<file path="src/rtl/credit_send_unit_pkg.sv">
// Shared network definitions for the credit send/receive units:
// credit-counter width helper, default credit-count type, link width.
package credit_send_unit_pkg;

    localparam int DEFAULT_DATA_WIDTH  = 32;
    localparam int DEFAULT_NUM_CREDITS = 2;

    // Counter must hold every value 0..depth inclusive.
    function automatic int cred_width(input int depth);
        return $clog2(depth + 1);
    endfunction

    typedef logic [cred_width(DEFAULT_NUM_CREDITS)-1:0] credit_cnt_t;

endpackage

</file>
<file path="src/rtl/credit_send_unit_credit_counter.sv">
// Saturating credit counter with sticky overflow flag; shared by send/recv.
// Ports: clk, reset, incr, decr -> count, zero, err.
module credit_counter
    import credit_send_unit_pkg::*;
#(
    parameter int p_depth = DEFAULT_NUM_CREDITS,
    parameter int p_width = cred_width(p_depth)
) (
    input  logic               clk,
    input  logic               reset,
    input  logic               incr,
    input  logic               decr,
    output logic [p_width-1:0] count,
    output logic               zero,
    output logic               err
);

    localparam logic [p_width-1:0] c_full = p_width'(p_depth);

    logic full;

    assign full = (count == c_full);
    assign zero = (count == '0);

    always_ff @(posedge clk) begin
        if (reset) begin
            count <= c_full;
            err   <= 1'b0;
        end else if (incr && !decr) begin
            // A credit beyond depth is a protocol error: saturate and flag.
            if (full)
                err <= 1'b1;
            else
                count <= count + 1'b1;
        end else if (decr && !incr && !zero) begin
            count <= count - 1'b1;
        end
    end

endmodule

</file>
<file path="src/rtl/credit_send_unit.sv">
// Drains a queue deq interface onto a credit-flow-controlled link.
// Ports: clk, reset, recv_rdy/recv_msg/recv_en (queue side),
//   send_en/send_msg (link), credit_en, credits, credit_err.
// Macro CREDIT_SEND_OUT_REG_EN: register send_en/send_msg (1-cycle latency);
//   undefined: combinational pass-through (0-cycle latency).
module credit_send_unit
    import credit_send_unit_pkg::*;
#(
    parameter int   p_data_width  = DEFAULT_DATA_WIDTH,
    parameter int   p_num_credits = DEFAULT_NUM_CREDITS,
    localparam int  c_cred_width  = cred_width(p_num_credits)
) (
    input  logic                    clk,
    input  logic                    reset,
    input  logic                    recv_rdy,
    input  logic [p_data_width-1:0] recv_msg,
    output logic                    recv_en,
    output logic                    send_en,
    output logic [p_data_width-1:0] send_msg,
    input  logic                    credit_en,
    output logic [c_cred_width-1:0] credits,
    output logic                    credit_err
);

    logic no_credit;

    // No same-cycle bypass: a returning credit is usable next cycle.
    assign recv_en = recv_rdy & ~no_credit & ~reset;

    credit_counter #(
        .p_depth (p_num_credits),
        .p_width (c_cred_width)
    ) u_credit_counter (
        .clk   (clk),
        .reset (reset),
        .incr  (credit_en),
        .decr  (recv_en),
        .count (credits),
        .zero  (no_credit),
        .err   (credit_err)
    );

`ifdef CREDIT_SEND_OUT_REG_EN
    always_ff @(posedge clk) begin
        if (reset) begin
            send_en  <= 1'b0;
            send_msg <= '0;
        end else begin
            send_en <= recv_en;
            if (recv_en)
                send_msg <= recv_msg;
        end
    end
`else
    assign send_en  = recv_en;
    assign send_msg = recv_msg;
`endif

endmodule

</file>
<file path="config.mk">
export PLATFORM = asap7
export DESIGN_NAME = credit_send_unit
export DESIGN_NICKNAME = d
export VERILOG_FILES = /design/src/rtl/credit_send_unit_pkg.sv /design/src/rtl/credit_send_unit_credit_counter.sv /design/src/rtl/credit_send_unit.sv
export SDC_FILE = /design/constraint.sdc
export NUM_CORES = 1
export LEC_CHECK = 0
export ABC_AREA = 1
export BUFFER_PORTS_ARGS = -buffer_cell BUFx2_ASAP7_75t_R
export CAP_MARGIN = 20
export CORE_UTILIZATION = 34
export CORNER = TC
export CTS_BUF_LIST = BUFx8_ASAP7_75t_R
export DETAILED_ROUTE_END_ITERATION = 12
export GPL_ROUTABILITY_DRIVEN = 0
export HOLD_SLACK_MARGIN = 2.0
export PLACE_DENSITY = 0.95
export SLEW_MARGIN = 20
export SYNTH_ARGS = -nofsm -noshare
export SYNTH_HDL_FRONTEND = slang
export SYNTH_HIERARCHICAL = 1
export SYNTH_MINIMUM_KEEP_SIZE = 0
export SYNTH_SLANG_ARGS = --single-unit
export TNS_END_PERCENT = 10
</file>
<file path="constraint.sdc">
# times in ps, capacitances in fF
create_clock -name clk -period 320 [get_ports clk]
set_input_delay 32 -clock clk [delete_from_list [all_inputs] [get_ports clk]]
set_output_delay 32 -clock clk [all_outputs]
set_load 5 [all_outputs]
</file>
<file path="asap7_excerpts/config.mk">
# Some lines of asap7/config.mk
# A value set with ?= is a default, which the design's own settings replace.
export DONT_USE_CELLS          = *x1p*_ASAP7* *xp*_ASAP7*
export DONT_USE_CELLS          += SDF* ICG*
export PLACE_DENSITY ?= 0.60
export MIN_ROUTING_LAYER       ?= M2
export MIN_CLK_ROUTING_LAYER   ?= M4
export MAX_ROUTING_LAYER       ?= M7
</file>
<file path="asap7_excerpts/tech.lef">
# Some lines of asap7/lef/asap7_tech_1x_201209.lef
LAYER M2
  TYPE ROUTING ;
  DIRECTION HORIZONTAL ;
  WIDTH 0.018 ;
  PITCH 0.045 0.036 ;
END M2
LAYER M3
  TYPE ROUTING ;
  DIRECTION VERTICAL ;
  PITCH 0.036 ;
  WIDTH 0.018 ;
END M3
LAYER M4
  TYPE ROUTING ;
  DIRECTION HORIZONTAL ;
  PITCH 0.048 ;
  WIDTH 0.024 ;
END M4
LAYER M5
  TYPE ROUTING ;
  DIRECTION VERTICAL ;
  PITCH 0.048 ;
  WIDTH 0.024 ;
END M5
LAYER M6
  TYPE ROUTING ;
  DIRECTION HORIZONTAL ;
  PITCH 0.064 ;
  WIDTH 0.032 ;
END M6
LAYER M7
  TYPE ROUTING ;
  DIRECTION VERTICAL ;
  PITCH 0.064 ;
  WIDTH 0.032 ;
  TYPE ROUTING ;
  DIRECTION VERTICAL ;
END M7
# Some lines of asap7/lef/asap7sc7p5t_28_R_1x_220121a.lef
SITE asap7sc7p5t
  CLASS CORE ;
  SIZE 0.054 BY 0.270 ;
END asap7sc7p5t
</file>
<file path="asap7_excerpts/setRC.tcl">
# Some lines of asap7/setRC.tcl
# kohm/um and fF/um, for estimates until the routed wires are extracted.
set_layer_rc -layer M2 -resistance 4.62311E-02 -capacitance 1.84542E-01
set_layer_rc -layer M3 -resistance 3.63251E-02 -capacitance 1.53955E-01
set_layer_rc -layer M4 -resistance 2.03083E-02 -capacitance 1.89434E-01
set_layer_rc -layer M5 -resistance 1.93005E-02 -capacitance 1.71593E-01
set_layer_rc -layer M6 -resistance 1.18619E-02 -capacitance 1.76146E-01
set_layer_rc -layer M7 -resistance 1.25311E-02 -capacitance 1.47030E-01
set_wire_rc -signal -resistance 3.23151E-02 -capacitance 1.73323E-01
set_wire_rc -clock -resistance 5.13971E-02 -capacitance 1.44549E-01
</file>
<file path="asap7_excerpts/cells.lib">
/* Excerpt of the cell library that the flow read, with its values unchanged. Cells: for some kinds
   of gate, the type with the most total area after synthesis (run 1). It also covers part of the
   worst setup path after synthesis (run 1). Delay tables are given for some arcs of that path. All
   files have the units and conditions of the first. Everything else is left out. */
/* asap7/lib/NLDM/asap7sc7p5t_AO_RVT_TT_nldm_211120.lib.gz */
library (asap7sc7p5t_AO_RVT_TT_nldm_211120) {
  delay_model : table_lookup;
  capacitive_load_unit (1,ff);
  leakage_power_unit : "1pW";
  time_unit : "1ps";
  voltage_unit : "1V";
  nom_temperature : 25;
  nom_voltage : 0.7;
  operating_conditions (PVT_0P7V_25C) {
    process : 1;
    temperature : 25;
    voltage : 0.7;
  }
  cell (AOI21x1_ASAP7_75t_R) {
    area : 0.11664;
    leakage_power () {
      value : 126.959;
    }
    pin (Y) {
      direction : output;
      function : "(!A1 * !B) + (!A2 * !B)";
    }
    pin (A1) {
      direction : input;
      capacitance : 1.11252;
    }
    pin (A2) {
      direction : input;
      capacitance : 0.963289;
    }
    pin (B) {
      direction : input;
      capacitance : 1.13437;
    }
  }
}
/* asap7/lib/NLDM/asap7sc7p5t_INVBUF_RVT_TT_nldm_220122.lib.gz */
library (asap7sc7p5t_INVBUF_RVT_TT_nldm_211120) {
  lu_table_template (delay_template_7x7_x1) {
    variable_1 : input_net_transition;
    variable_2 : total_output_net_capacitance;
  }
  cell (BUFx2_ASAP7_75t_R) {
    area : 0.0729;
    leakage_power () {
      value : 136.426;
    }
    pin (Y) {
      direction : output;
      function : "A";
    }
    pin (A) {
      direction : input;
      capacitance : 0.534279;
    }
  }
  cell (INVx3_ASAP7_75t_R) {
    area : 0.0729;
    pin (Y) {
      direction : output;
      function : "!A";
      timing () {
        related_pin : "A";
        timing_sense : negative_unate;
        timing_type : combinational;
        cell_fall (delay_template_7x7_x1) {
          index_1 ("5, 10, 20, 40, 80, 160, 320");
          index_2 ("1.44, 2.88, 5.76, 11.52, 23.04, 46.08, 92.16");
          values ( \
            "5.02483, 6.60537, 9.76791, 16.0529, 28.5313, 53.49, 103.442", \
            "6.43062, 8.34563, 11.4836, 17.7814, 30.2874, 55.1746, 105.261", \
            "8.38607, 10.9878, 14.9703, 21.4408, 33.7908, 58.6813, 108.671", \
            "10.9016, 14.5221, 19.9901, 28.1584, 40.9919, 65.9456, 115.663", \
            "14.0775, 19.1248, 26.7309, 38.0251, 54.6368, 79.9239, 129.536", \
            "18.0532, 24.9279, 35.4328, 51.2369, 74.2073, 107.778, 158.647", \
            "22.4354, 31.8208, 46.311, 68.1924, 99.9926, 145.174, 213.178" \
          );
        }
      }
    }
    pin (A) {
      direction : input;
      capacitance : 1.76686;
    }
  }
}
/* asap7/lib/NLDM/asap7sc7p5t_SEQ_RVT_TT_nldm_220123.lib */
library (asap7sc7p5t_SEQ_RVT_TT_nldm_220123) {
  cell (DFFHQNx1_ASAP7_75t_R) {
    area : 0.2916;
    leakage_power () {
      value : 229.737;
    }
    pin (QN) {
      direction : output;
      function : "IQN";
    }
    pin (CLK) {
      direction : input;
      capacitance : 0.474736;
    }
    pin (D) {
      direction : input;
      capacitance : 0.558822;
    }
    ff (IQN,IQNN) {
      clocked_on : "CLK";
      next_state : "!D";
    }
  }
}
/* asap7/lib/NLDM/asap7sc7p5t_SIMPLE_RVT_TT_nldm_211120.lib.gz */
library (asap7sc7p5t_SIMPLE_RVT_TT_nldm_211120) {
  lu_table_template (delay_template_7x7_x1) {
    variable_1 : input_net_transition;
    variable_2 : total_output_net_capacitance;
  }
  cell (AND2x2_ASAP7_75t_R) {
    area : 0.08748;
    pin (Y) {
      direction : output;
      function : "(A * B)";
      timing () {
        related_pin : "A";
        timing_sense : positive_unate;
        timing_type : combinational;
        cell_fall (delay_template_7x7_x1) {
          index_1 ("5, 10, 20, 40, 80, 160, 320");
          index_2 ("1.44, 2.88, 5.76, 11.52, 23.04, 46.08, 92.16");
          values ( \
            "19.9919, 23.1239, 28.4419, 38.1415, 57.0317, 94.551, 169.473", \
            "21.725, 24.9537, 30.1952, 40.002, 58.8645, 96.4032, 171.287", \
            "25.4196, 28.5315, 33.8085, 43.554, 62.4467, 99.9708, 174.893", \
            "32.0602, 35.2617, 40.5906, 50.3558, 69.2527, 106.786, 181.715", \
            "42.0096, 45.4473, 51.0381, 60.9304, 79.8153, 117.313, 192.227", \
            "56.0245, 59.8294, 65.762, 75.786, 94.7709, 132.358, 207.182", \
            "75.3548, 79.7091, 86.2756, 96.7841, 115.751, 153.2, 228.1" \
          );
        }
      }
    }
    pin (A) {
      direction : input;
      capacitance : 0.483326;
    }
    pin (B) {
      direction : input;
      capacitance : 0.526322;
    }
  }
  cell (NAND3x1_ASAP7_75t_R) {
    area : 0.16038;
    leakage_power () {
      value : 116.986;
    }
    pin (Y) {
      direction : output;
      function : "(!A) + (!B) + (!C)";
    }
    pin (A) {
      direction : input;
      capacitance : 1.29358;
    }
    pin (B) {
      direction : input;
      capacitance : 1.26033;
    }
    pin (C) {
      direction : input;
      capacitance : 1.208;
    }
  }
  cell (NOR2x2_ASAP7_75t_R) {
    area : 0.1458;
    pin (Y) {
      direction : output;
      function : "(!A * !B)";
      timing () {
        related_pin : "A";
        timing_sense : negative_unate;
        timing_type : combinational;
        cell_rise (delay_template_7x7_x1) {
          index_1 ("5, 10, 20, 40, 80, 160, 320");
          index_2 ("1.44, 2.88, 5.76, 11.52, 23.04, 46.08, 92.16");
          values ( \
            "9.42473, 12.3153, 18.0024, 29.2776, 51.7681, 96.7169, 186.599", \
            "10.9319, 13.8412, 19.5567, 30.8409, 53.3391, 98.3042, 188.183", \
            "13.3093, 16.5588, 22.3175, 33.6461, 56.1678, 101.148, 191.059", \
            "16.4824, 20.3832, 27.1956, 38.9716, 61.5099, 106.616, 196.553", \
            "20.5685, 25.7308, 34.2541, 48.2989, 72.3096, 117.356, 207.345", \
            "25.0246, 32.1889, 43.6669, 61.4673, 90.4907, 138.681, 228.939", \
            "29.5983, 39.4457, 55.1439, 79.2723, 115.73, 174.693, 270.315" \
          );
        }
      }
    }
    pin (A) {
      direction : input;
      capacitance : 1.93079;
    }
    pin (B) {
      direction : input;
      capacitance : 2.05083;
    }
  }
}
</file>
# Use of the excerpt's cells after synthesis (run 1)
# synth_cell_usage
cell_type,count,total_area_um2
BUFx2,33,2.406
DFFHQNx1,3,0.875
NAND3x1,3,0.481
AOI21x1,4,0.467
NOR2x2,1,0.146
AND2x2,1,0.087
INVx3,1,0.073
types not in the excerpt (9),13,1.487
total,59,6.022

# Worst setup path after synthesis (run 1), arc by arc
# OpenSTA, ideal clock, no wires.
# synth_path_start
path_kind,reg2reg
launch_clock_arrival_ps,0.0
# synth_arcs
cell_type,arc,edges,input_transition_ps,fanout,load_fF,cell_delay_ps,t_out_ps
DFFHQNx1,CLK->QN,rise->fall,0.0,4,7.38,75.4,75.4
AND2x2,A->Y,fall->fall,63.2,1,2.60,40.5,116.0
NOR3x2,B->Y,fall->rise,15.4,7,11.96,35.5,151.5
INVx3,A->Y,rise->fall,59.9,2,2.16,14.6,166.2
OAI21x1,A2->Y,fall->rise,16.8,2,2.39,20.1,186.3
AOI21x1,A1->Y,rise->fall,28.9,1,1.93,18.6,204.8
NOR2x2,A->Y,fall->rise,21.7,1,0.56,11.6,216.4
# synth_path_end
arrival_time_ps,216.4
t_required_ps,299.6
path_slack_ps,83.2

==> flow_summary_export.csv, run 1 <==
group,metric,value,unit
synthesis,ys_ff_latch,3,
cells_and_area,area_delta_synth_final,-6.30,%
worst_setup_path,crit_path_max_fanout,7,
timing,final_hold_viol_count,0,
timing,slew_headroom,75.0,%
synthesis,synth_area_leaders,"BUFx2 40%, DFFHQNx1 15%, NAND3x1 8.0%, AOI21x1 7.7%, OAI21x1 5.8%",
global_route,grt_overflow,0,
detailed_routing,first_iter_violations,6,
detailed_routing,totalWireLength,82,um
die,fp.coreArea,16.8,sq um
synthesis,synth_cell_type_count,16,
die,initial_core_util,35.8,%
cts,cts_hold_buf,0,
synthesis,synth_top_area_cell,"BUFx2",
detailed_routing,drc_errors,0,
detailed_routing,antenna_left,0,
synthesis,synth_nets,95,
cts,cts_setup_buffers,0,
cells_and_area,fin_nets,75,
timing,worst_pin_slew,79.9,ps
die,die_area,38.5,sq um
cts,worstSkewPairLatency,40,ps
cells_and_area,fillers,93,
synthesis,syn_avg_cell_area,0.102,sq um
synthesis,synth_area,6.02,sq um
worst_hold_path,hold_depth,2,
synthesis,yosys.area_share.simple,20.6,%
placement,dp_slack,86.1,ps
placement,port_buffers,8,
synthesis,ys_seq_area_share,14.5,%
timing,finalClockSkew,0.579,ps
cts,root_buffer,"BUFx8",
cells_and_area,layout-drive-gt1-share,52.6,%
global_route,grt_pass1_vias,310,
flow_run,cap_violations,0,
die,fp.dieH,6.21,um
worst_hold_path,hold_path.startpoint,"reset",
die,pin_count,73,
timing,fin_crit,258,ps
timing,finalSetupTns,0,ps
placement,hpwl,70.2,um
outcome,status,"completed",
cts,clockBufferDepth,2,
global_route,grt_pass1_wl,129,um
cts,cts_made_buffers,3,
global_route,grtUsageTotal,3.02,%
die,die_w,6.21,um
detailed_routing,drt-vias-per-instance,4.28,
worst_setup_path,critPathKind,"flop to primary output",
cells_and_area,antennaDiodeCount,0,
worst_setup_path,reg2reg_to,"u_credit_counter/count[0]",
cts,clk_pin_slew,9,ps
worst_setup_path,ff2ff_setup_slack,93,ps
timing,drv_slew,0,
die,fp-row-count,15,
worst_hold_path,hold_end,"u_credit_counter/err",
detailed_routing,dr_total_vias,291,
synthesis,synth_compound_area_share,13.6,%
worst_setup_path,start_kind,"flop",
synthesis,synth_fa_ha_area_share,0,%
cts,cts_tree,"built",
cts,htree_levels,1,
worst_setup_path,crit_arrival,226,ps
worst_setup_path,required,288,ps
power_and_ir_drop,powerDensity,13000,mW/mm^2
worst_setup_path,r2r_start,"u_credit_counter/count[0]",
synthesis,yosys_warnings,33,
power_and_ir_drop,p_leak,4.39,nW
power_and_ir_drop,ir_worst_vdd,0.00219,V
synthesis,synthXorXnorAreaFrac,2.91,%
synthesis,syn-instance-count,59,
synthesis,synth_comb_area_leader,"buffers and inverters",
global_route,grt_max_degree,8,
worst_setup_path,r2r_cells,6,
worst_setup_path,crit_path_end_kind,"primary output",
timing,max_clock_freq,3.87,GHz
timing,rsz0062_at_grt,"no",
synthesis,synth_top_area_share,40.0,%
worst_hold_path,hold_path_class,"primary input to flop",
cts,cts_resized,0,
timing,setup_ws,61.6,ps
cts,cts_num_sinks,3,
detailed_routing,drt-wirelength-per-cell,1.21,um
timing,finalSetupViolations,0,
timing,period_share,80.7,%
detailed_routing,drt_pass1_iterations,2,
-- metal layers --
metal	wire (um)	track usage [%]	vias up	share of wire (%)
M7	0	0	-	0
M6	2	1.28	0	2.4
M5	15	3.72	14	18
M4	18	1.99	56	22
M3	28	4.91	15	34
M2	18	3.96	104	22
M1	-	-	102	-
-- critical path, cell delays in order, from the launching register on --
cell and delay (ps):
DFFHQNx1 79, AND2x2 42, NOR3x2 27, BUFx2 36
-- flip-flops by register name (all words and copies together) (netlist names) --
name	flops
u_credit_counter/err	1
u_credit_counter/count	2
-- cells by family after synthesis --
family / after synthesis
buffers and inverters: 40
and+or+nand+nor: 8
AOI/OAI and AO/OA: 7
xor gates and xnor gates: 1
DFF: 3
-- layout by cell type, fill, tap and decap left out, drive strengths merged --
| cell type | n |
|---|---|
| AND2 | 1 |
| AOI21 | 4 |
| BUF | 11 |
| DFFHQN | 3 |
| INV | 8 |
| NAND2 | 1 |
| NAND3 | 3 |
| NOR2 | 2 |
| NOR3 | 1 |
| OAI21 | 3 |
| XNOR2 | 1 |
-- worst max path at each step --
stage | startpoint | to | slack, ps
after global placement | u_credit_counter/count[0] | u_credit_counter/count[0] | 90
after CTS | u_credit_counter/count[0] | send_en | 60
after detailed placement | u_credit_counter/count[0] | u_credit_counter/count[0] | 86
after global routing | u_credit_counter/count[0] | recv_en | 54
after floorplan | u_credit_counter/count[0] | u_credit_counter/count[0] | 83
final | u_credit_counter/count[0] | recv_en | 62
-- per-stage QoR --
stage | instance area, sq um | instances | power [mW] | hold slack, ps | utilization, %
5_1_grt | 5.64 | 68 | 0.0754 | 14.4 | 33.5
3_3_place_gp | 5.07 | 64 | 0.0343 | 53.5 | 30.1
4_1_cts | 5.64 | 68 | 0.0741 | 13.7 | 33.5
3_5_place_dp | 5.07 | 64 | 0.0345 | 53.9 | 30.1
2_1_floorplan | 6.02 | 59 | 0.0482 | 26.7 | -
6_report | 5.64 | 68 | 0.0731 | 13.1 | 33.5
-- synth_stat cells --
cell       n
INVx8      1
DFFHQNx1   3
AND2x2     1
INVx4      1
INVx1      2
NAND3x1    3
NAND2x2    1
NOR2x1     1
INVx2      2
OAI21x1    3
NOR3x2     1
BUFx2     33
XNOR2x1    1
NOR2x2     1
AOI21x1    4
INVx3      1
-- final cells by class --
cell class / count / area, sq um / share of cell area [%]
inverter: 7 / 0.510 / 9.04
multi-input combinational: 16 / 2.23 / 39.5
timing repair buffer: 8 / 0.583 / 10.3
sequential: 3 / 0.875 / 15.5
clock inverter: 1 / 0.0437 / 0.775
tap: 30 / 0.875 / 15.5
clock buffer: 3 / 0.525 / 9.30
-- where the power goes --
group / internal (mW) / total [mW] / switching (mW)
clock network: 0.0320 / 0.0391 / 0.00708
registers: 0.0133 / 0.0159 / 0.00262
logic: 0.00640 / 0.0181 / 0.0117
total: 0.0517 / 0.0731 / 0.0214
Note: power is estimated with default switching activity, not from simulation.
==> run 2, diff against run 1 <==
--- a/config.mk
+++ b/config.mk
@@ -5,16 +5,16 @@
 export SDC_FILE = /design/constraint.sdc
 export NUM_CORES = 1
 export LEC_CHECK = 0
-export ABC_AREA = 1
+export ABC_AREA = 0
 export BUFFER_PORTS_ARGS = -buffer_cell BUFx2_ASAP7_75t_R
 export CAP_MARGIN = 20
-export CORE_UTILIZATION = 34
+export CORE_UTILIZATION = 26
 export CORNER = TC
 export CTS_BUF_LIST = BUFx8_ASAP7_75t_R
 export DETAILED_ROUTE_END_ITERATION = 12
 export GPL_ROUTABILITY_DRIVEN = 0
 export HOLD_SLACK_MARGIN = 2.0
-export PLACE_DENSITY = 0.95
+export PLACE_DENSITY = 0.86
 export SLEW_MARGIN = 20
 export SYNTH_ARGS = -nofsm -noshare
 export SYNTH_HDL_FRONTEND = slang
==> constraint.sdc (replaced) <==
# times in ps, capacitances in fF
create_clock -name clk -period 210 [get_ports clk]
set_input_delay 21 -clock clk [delete_from_list [all_inputs] [get_ports clk]]
set_output_delay 21 -clock clk [all_outputs]
set_load 5 [all_outputs]
==> run 2 against run 1 <==
Compared with the run above: total power up 54%; combinational power grew 76%; utilization is 4.5 points lower; die area up 6.6%; register-to-register slack got worse by 83 ps; clock-buffer cell count stayed put; synthesized cell count down 5.1%; worst setup slack got worse by 60 ps; clock skew fell by 0.18 ps; hold slack gained 0.31 ps; synthesized area fell by 16%; critical endpoint unchanged.
==> flow_summary_export.csv, run 2 <==
group,metric,value,unit
cts,clockBufferDepth,2,
timing,period_share,99.0,%
detailed_routing,totalWireLength,76,um
worst_setup_path,r2r_start,"u_credit_counter/count[1]",
synthesis,synth_most_common_cell,"BUFx2",
placement,dp_cells,65,
synthesis,syn_avg_cell_area,0.0903,sq um
placement,hpwl,63.8,um
timing,fin_crit,208,ps
detailed_routing,drt-vias-per-instance,4.33,
placement,port_buffers,8,
cells_and_area,antennaDiodeCount,0,
power_and_ir_drop,p_clk_share,52.3,%
power_and_ir_drop,p_leak,4.99,nW
worst_setup_path,crit_path_end_kind,"primary output",
cells_and_area,layout-drive-gt1-share,67.5,%
worst_setup_path,reg2reg_to,"u_credit_counter/count[1]",
power_and_ir_drop,p_total,113,uW
detailed_routing,first_iter_violations,1,
worst_setup_path,critPathKind,"flop to primary output",
cells_and_area,final_common_cell,"BUFx2",
detailed_routing,antenna_left,0,
detailed_routing,dr_total_vias,312,
cells_and_area,fillers,109,
power_and_ir_drop,powerDensity,20500,mW/mm^2
global_route,grtUsageTotal,2.42,%
cts,cts_num_sinks,3,
cells_and_area,reg_top3,"u_credit_counter/count (2), u_credit_counter/err (1)",
detailed_routing,drt_pass1_iterations,2,
die,die_area,41.1,sq um
power_and_ir_drop,p_int,84.2,uW
cells_and_area,final_cells,72,
flow_run,cap_violations,0,
outcome,status,"completed",
die,initial_core_util,26.8,%
synthesis,ys.flop_type,"DFFHQNx1",
cts,worstSkewPairLatency,40,ps
synthesis,synth_commonest_cells,"33 x BUFx2, 3 x AOI21x1, 3 x DFFHQNx1",
synthesis,synth_nets,92,
synthesis,ys_seq_area_share,17.3,%
cts,cts_tree,"built",
power_and_ir_drop,power_switching,28.5,uW
synthesis,synth_area,5.06,sq um
global_route,grt_max_degree,8,
die,fp-row-count,16,
die,fp.dieH,6.41,um
die,pin_count,73,
timing,rsz0062_at_grt,"yes",
power_and_ir_drop,combPwrFrac,28.3,%
cells_and_area,regMostFlops,"u_credit_counter/count",
worst_hold_path,hold_path_class,"primary input to flop",
detailed_routing,drt-wirelength-per-cell,1.06,um
cells_and_area,area_delta_synth_final,8.36,%
detailed_routing,drc_errors,0,
worst_setup_path,ff2ff_setup_slack,9,ps
die,die_w,6.41,um
cells_and_area,fin_nets,77,
synthesis,synth_top_area_cell,"BUFx2",
synthesis,syn-instance-count,56,
worst_setup_path,critPathLaunch,"u_credit_counter/count[1]",
worst_setup_path,crit_arrival,187,ps
worst_setup_path,start_kind,"flop",
cts,htree_levels,1,
worst_setup_path,cp-endpoint,"recv_en",
global_route,grt_pass1_vias,303,
cts,root_buffer,"BUFx8",
cells_and_area,register_area,0.875,sq um
worst_setup_path,r2r_cells,6,
power_and_ir_drop,ir_worst_vdd,0.00614,V
global_route,grt_pass1_wl,123,um
synthesis,synth_area_leaders,"BUFx2 48%, DFFHQNx1 17%, AOI21x1 6.9%, OR4x1 4.0%, AND2x2 3.5%",
worst_setup_path,required,189,ps
synthesis,synth_top_area_share,47.6,%
synthesis,synthArstFlopShare,0,%
timing,drv_slew,0,
cts,clk_pin_slew,9,ps
die,fp.coreArea,18.9,sq um
timing,finalSetupViolations,0,
timing,slew_headroom,90.9,%
power_and_ir_drop,switching_share,25.3,%
synthesis,yosys_warnings,33,
cts,cts_made_buffers,3,
cells_and_area,final_cell_mix,"7 x BUFx2, 4 x BUFx3",
timing,final_hold_viol_count,0,
timing,finalClockSkew,0.395,ps
global_route,grt_overflow,0,
power_and_ir_drop,seq_power_share,19.4,%
synthesis,ys_ff_latch,3,
cells_and_area,largest_reg_flops,2,
timing,max_clock_freq,4.81,GHz
timing,worst_pin_slew,29.0,ps
cells_and_area,multiInputGateArea,1.65,sq um
synthesis,synth_cell_type_count,15,
worst_setup_path,crit_path_max_fanout,7,
run 2: what timing repair did:
action | CTS | global route
endpoints found under the setup margin | 2 | 2
setup buffers | 0 | 2
hold buffers | 1 | 0
gates resized for setup | 2 | 2
endpoints found under the hold margin | 2 | 0
pin swaps | 0 | 1
run 2: worst min-delay path by stage:
stage,start,end,slack [ps],cells past startpoint
3_5_place_dp,reset,u_credit_counter/count[0],41,2
2_1_floorplan,reset,u_credit_counter/count[0],16,1
5_1_grt,reset,u_credit_counter/count[0],15,3
4_1_cts,reset,u_credit_counter/count[0],14,3
3_3_place_gp,reset,u_credit_counter/count[0],41,2
6_report,reset,u_credit_counter/count[0],13,3
run 2: cells by family (layout without fill, tap and decap cells):
family | Yosys count | after routing | synth area share (%)
AO/OA/AOI/OAI | 6 | 6 | 13.3
flip-flops | 3 | 3 | 17.3
AND/OR/NAND/NOR | 8 | 8 | 15.0
buffers and inverters | 39 | 23 | 54.5
run 2: metal layers:
metal | vias to the layer above | global-route usage [%] | wire, um
M5 | 12 | 2.90 | 12
M7 | - | 0 | 0
M4 | 47 | 1.72 | 11
M1 | 110 | - | -
M2 | 122 | 3.35 | 20
M6 | 0 | 0.633 | 1
M3 | 21 | 3.94 | 30
run 2: metrics by stage:
| step | area, sq um | worst slack (ps) | TNS [ps] | hold slack, ps | util, % |
|---|---|---|---|---|---|
| 6_report | 5.48 | 2.02 | 0 | 13.4 | 29.0 |
| 5_1_grt | 5.48 | -3.03 | -5.98 | 15.4 | 29.0 |
| 4_1_cts | 5.25 | -1.20 | -2.40 | 13.6 | 27.8 |
| 3_5_place_dp | 4.58 | 9.30 | 0 | 41.3 | 24.2 |
| 3_3_place_gp | 4.58 | 12.3 | 0 | 41.2 | 24.2 |
| 2_1_floorplan | 5.29 | -15.4 | -35.1 | 15.7 | - |
run 2: power groups by stage:
stage          registers, mW  logic [mW]  clock network (mW)
3_5_place_dp          0.0222      0.0286                   0
2_1_floorplan         0.0239      0.0461                   0
5_1_grt               0.0219      0.0334              0.0610
4_1_cts               0.0218      0.0293              0.0593
3_3_place_gp          0.0220      0.0283                   0
6_report              0.0218      0.0319              0.0589
run 2: final cells by class:
class | count | share of cell area [%]
multi-input combinational | 14 | 30.1
clock buffer | 3 | 9.57
timing repair buffer | 13 | 19.9
sequential | 3 | 16.0
tap | 32 | 17.0
inverter | 6 | 6.65
clock inverter | 1 | 0.798
run 2: worst max-delay path, cell delays in order (launching register included):
cell      delay (ps)
DFFHQNx1          52
AND2x2            27
INVx2              8
AND3x4            32
BUFx4f            25
==> run 3, diff against run 2 <==
--- a/config.mk
+++ b/config.mk
@@ -14,6 +14,7 @@
 export DETAILED_ROUTE_END_ITERATION = 12
 export GPL_ROUTABILITY_DRIVEN = 0
 export HOLD_SLACK_MARGIN = 2.0
+export MAX_ROUTING_LAYER = M5
 export PLACE_DENSITY = 0.86
 export SLEW_MARGIN = 20
 export SYNTH_ARGS = -nofsm -noshare
==> run 3 against run 2 <==
Compared with the run above: cell count fell by 1.4%; clock power rose by 2%; clock skew rose by 0.27 ps; critical path type unchanged; non-clock buffer count fell by 1; highest routed layer is now M5; largest cell class unchanged; critical path depth did not move.
==> flow_summary_export.csv, run 3 (synthesis gave the netlist of run 2 again) <==
group,metric,value,unit
outcome,status,"completed",
cells_and_area,final_cells,71,
global_route,grtUsageTotal,3.42,%
worst_setup_path,ff2ff_setup_slack,10,ps
worst_setup_path,start_kind,"flop",
power_and_ir_drop,powerDensity,20800,mW/mm^2
detailed_routing,totalWireLength,82,um
worst_setup_path,crit_arrival,185,ps
placement,port_buffers,8,
global_route,use_m4,2.12,%
global_route,grt_max_degree,8,
power_and_ir_drop,p_int,83.2,uW
global_route,grt.m3_usage,3.94,%
power_and_ir_drop,p_leak,4.85,nW
cells_and_area,antennaDiodeCount,0,
cts,root_buffer,"BUFx8",
cts,cts_made_buffers,3,
timing,rsz0062_at_grt,"yes",
worst_setup_path,critPathLaunch,"u_credit_counter/count[0]",
worst_setup_path,reg2reg_to,"u_credit_counter/count[1]",
placement,hpwl,65.8,um
detailed_routing,first_iter_violations,0,
die,fp.dieH,6.41,um
global_route,grt_pass1_wl,123,um
global_route,grt_pass1_vias,292,
die,fp.coreArea,18.9,sq um
global_route,top_usage_layer,"M5",
timing,drv_slew,0,
timing,max_clock_freq,4.85,GHz
timing,finalClockSkew,0.666,ps
detailed_routing,drt-vias-per-instance,4.54,
timing,hold_slack,13.5,ps
timing,worst_pin_slew,28.0,ps
cts,clockBufferDepth,2,
detailed_routing,antenna_left,0,
cells_and_area,reg_top3,"u_credit_counter/count (2), u_credit_counter/err (1)",
worst_setup_path,required,189,ps
die,initial_core_util,26.8,%
worst_setup_path,crit_path_end_kind,"primary output",
timing,fin_crit,206,ps
worst_setup_path,r2r_start,"u_credit_counter/count[1]",
flow_run,cap_violations,0,
cells_and_area,regMostFlops,"u_credit_counter/count",
detailed_routing,drt_pass1_iterations,1,
worst_setup_path,critPathKind,"flop to primary output",
cts,worstSkewPairLatency,41,ps
placement,dp_cells,65,
power_and_ir_drop,switching_share,26.0,%
worst_hold_path,hold_path.startpoint,"reset",
cts,cts_num_sinks,3,
cells_and_area,final_util,28.5,%
cells_and_area,register_area,0.875,sq um
power_and_ir_drop,p_clk_share,53.2,%
detailed_routing,drc_errors,0,
die,pin_count,73,
cells_and_area,multiInputGateArea,1.65,sq um
cells_and_area,final_common_cell,"BUFx2",
power_and_ir_drop,seq_power_share,19.3,%
power_and_ir_drop,combPwrFrac,27.5,%
cts,cts_tree,"built",
worst_hold_path,hold_path_class,"primary input to flop",
power_and_ir_drop,power_switching,29.2,uW
die,fp-row-count,16,
cells_and_area,fin_nets,76,
power_and_ir_drop,ir_worst_vdd,0.00407,V
cells_and_area,fillers,110,
cells_and_area,layout-drive-gt1-share,66.7,%
worst_setup_path,crit_path_max_fanout,7,
power_and_ir_drop,p_total,112,uW
global_route,m2_usage,3.44,%
cts,htree_levels,1,
timing,period_share,98.2,%
timing,finalSetupViolations,0,
global_route,grt_overflow,0,
worst_setup_path,r2r_cells,6,
timing,finalSetupTns,0,ps
cells_and_area,area_delta_synth_final,6.63,%
detailed_routing,drt-wirelength-per-cell,1.15,um
cells_and_area,largest_reg_flops,2,
timing,final_hold_viol_count,0,
die,die_w,6.41,um
worst_setup_path,cp-endpoint,"recv_en",
die,die_area,41.1,sq um
cts,clk_pin_slew,9,ps
timing,slew_headroom,91.3,%
detailed_routing,dr_total_vias,322,
-- run 3: worst min path at each step --
stage          depth (start not counted)                        end
6_report                               3  u_credit_counter/count[0]
5_1_grt                                3  u_credit_counter/count[0]
4_1_cts                                3  u_credit_counter/count[0]
3_5_place_dp                           2  u_credit_counter/count[0]
3_3_place_gp                           2  u_credit_counter/count[0]
2_1_floorplan                          1  u_credit_counter/count[0]
-- run 3: stage by stage --
step / area, sq um / worst slack [ps]
global placement: 4.58 / 14.3
detailed placement: 4.58 / 10.4
finish: 5.39 / 3.73
global route: 5.39 / -1.34
CTS: 5.22 / -3.56
floorplan: 5.29 / -15.4
-- run 3: layer usage --
layer	share of wire, %	vias up	wire length, um
M7	0	-	0
M6	0	0	0
M5	18	0	15
M4	16	61	13
M3	39	25	32
M2	24	128	20
M1	-	108	-
-- run 3: cell type report --
| type | count | share of cell area [%] |
|---|---|---|
| Tap cell | 32 | 17.3 |
| Sequential cell | 3 | 16.2 |
| Inverter | 6 | 6.76 |
| Timing Repair Buffer | 12 | 18.6 |
| Clock inverter | 1 | 0.811 |
| Clock buffer | 3 | 9.73 |
| Multi-Input combinational cell | 14 | 30.5 |
-- run 3: timing repair --
| action | in CTS | in global routing |
|---|---|---|
| endpoints found under the setup margin | 2 | 2 |
| hold endpoints to repair | 2 | 0 |
| hold buffers | 1 | 0 |
| gates resized for setup | 0 | 4 |
| setup buffers | 0 | 1 |
| pin swaps | 0 | 1 |
| cloned | 0 | 0 |
-- run 3: power by group through the flow --
| stage | registers [mW] | logic [mW] | clock network, mW |
|---|---|---|---|
| finish | 0.0217 | 0.0309 | 0.0598 |
| CTS | 0.0218 | 0.0290 | 0.0605 |
| detailed placement | 0.0221 | 0.0287 | 0 |
| global placement | 0.0220 | 0.0284 | 0 |
| floorplan | 0.0239 | 0.0461 | 0 |
| global route | 0.0219 | 0.0321 | 0.0618 |
-- run 3: worst max-delay path: stages, from the launching register on --
cell,delay (ps)
DFFHQNx1,50
AND2x2,28
INVx2,8
AND3x4,32
BUFx4f,25
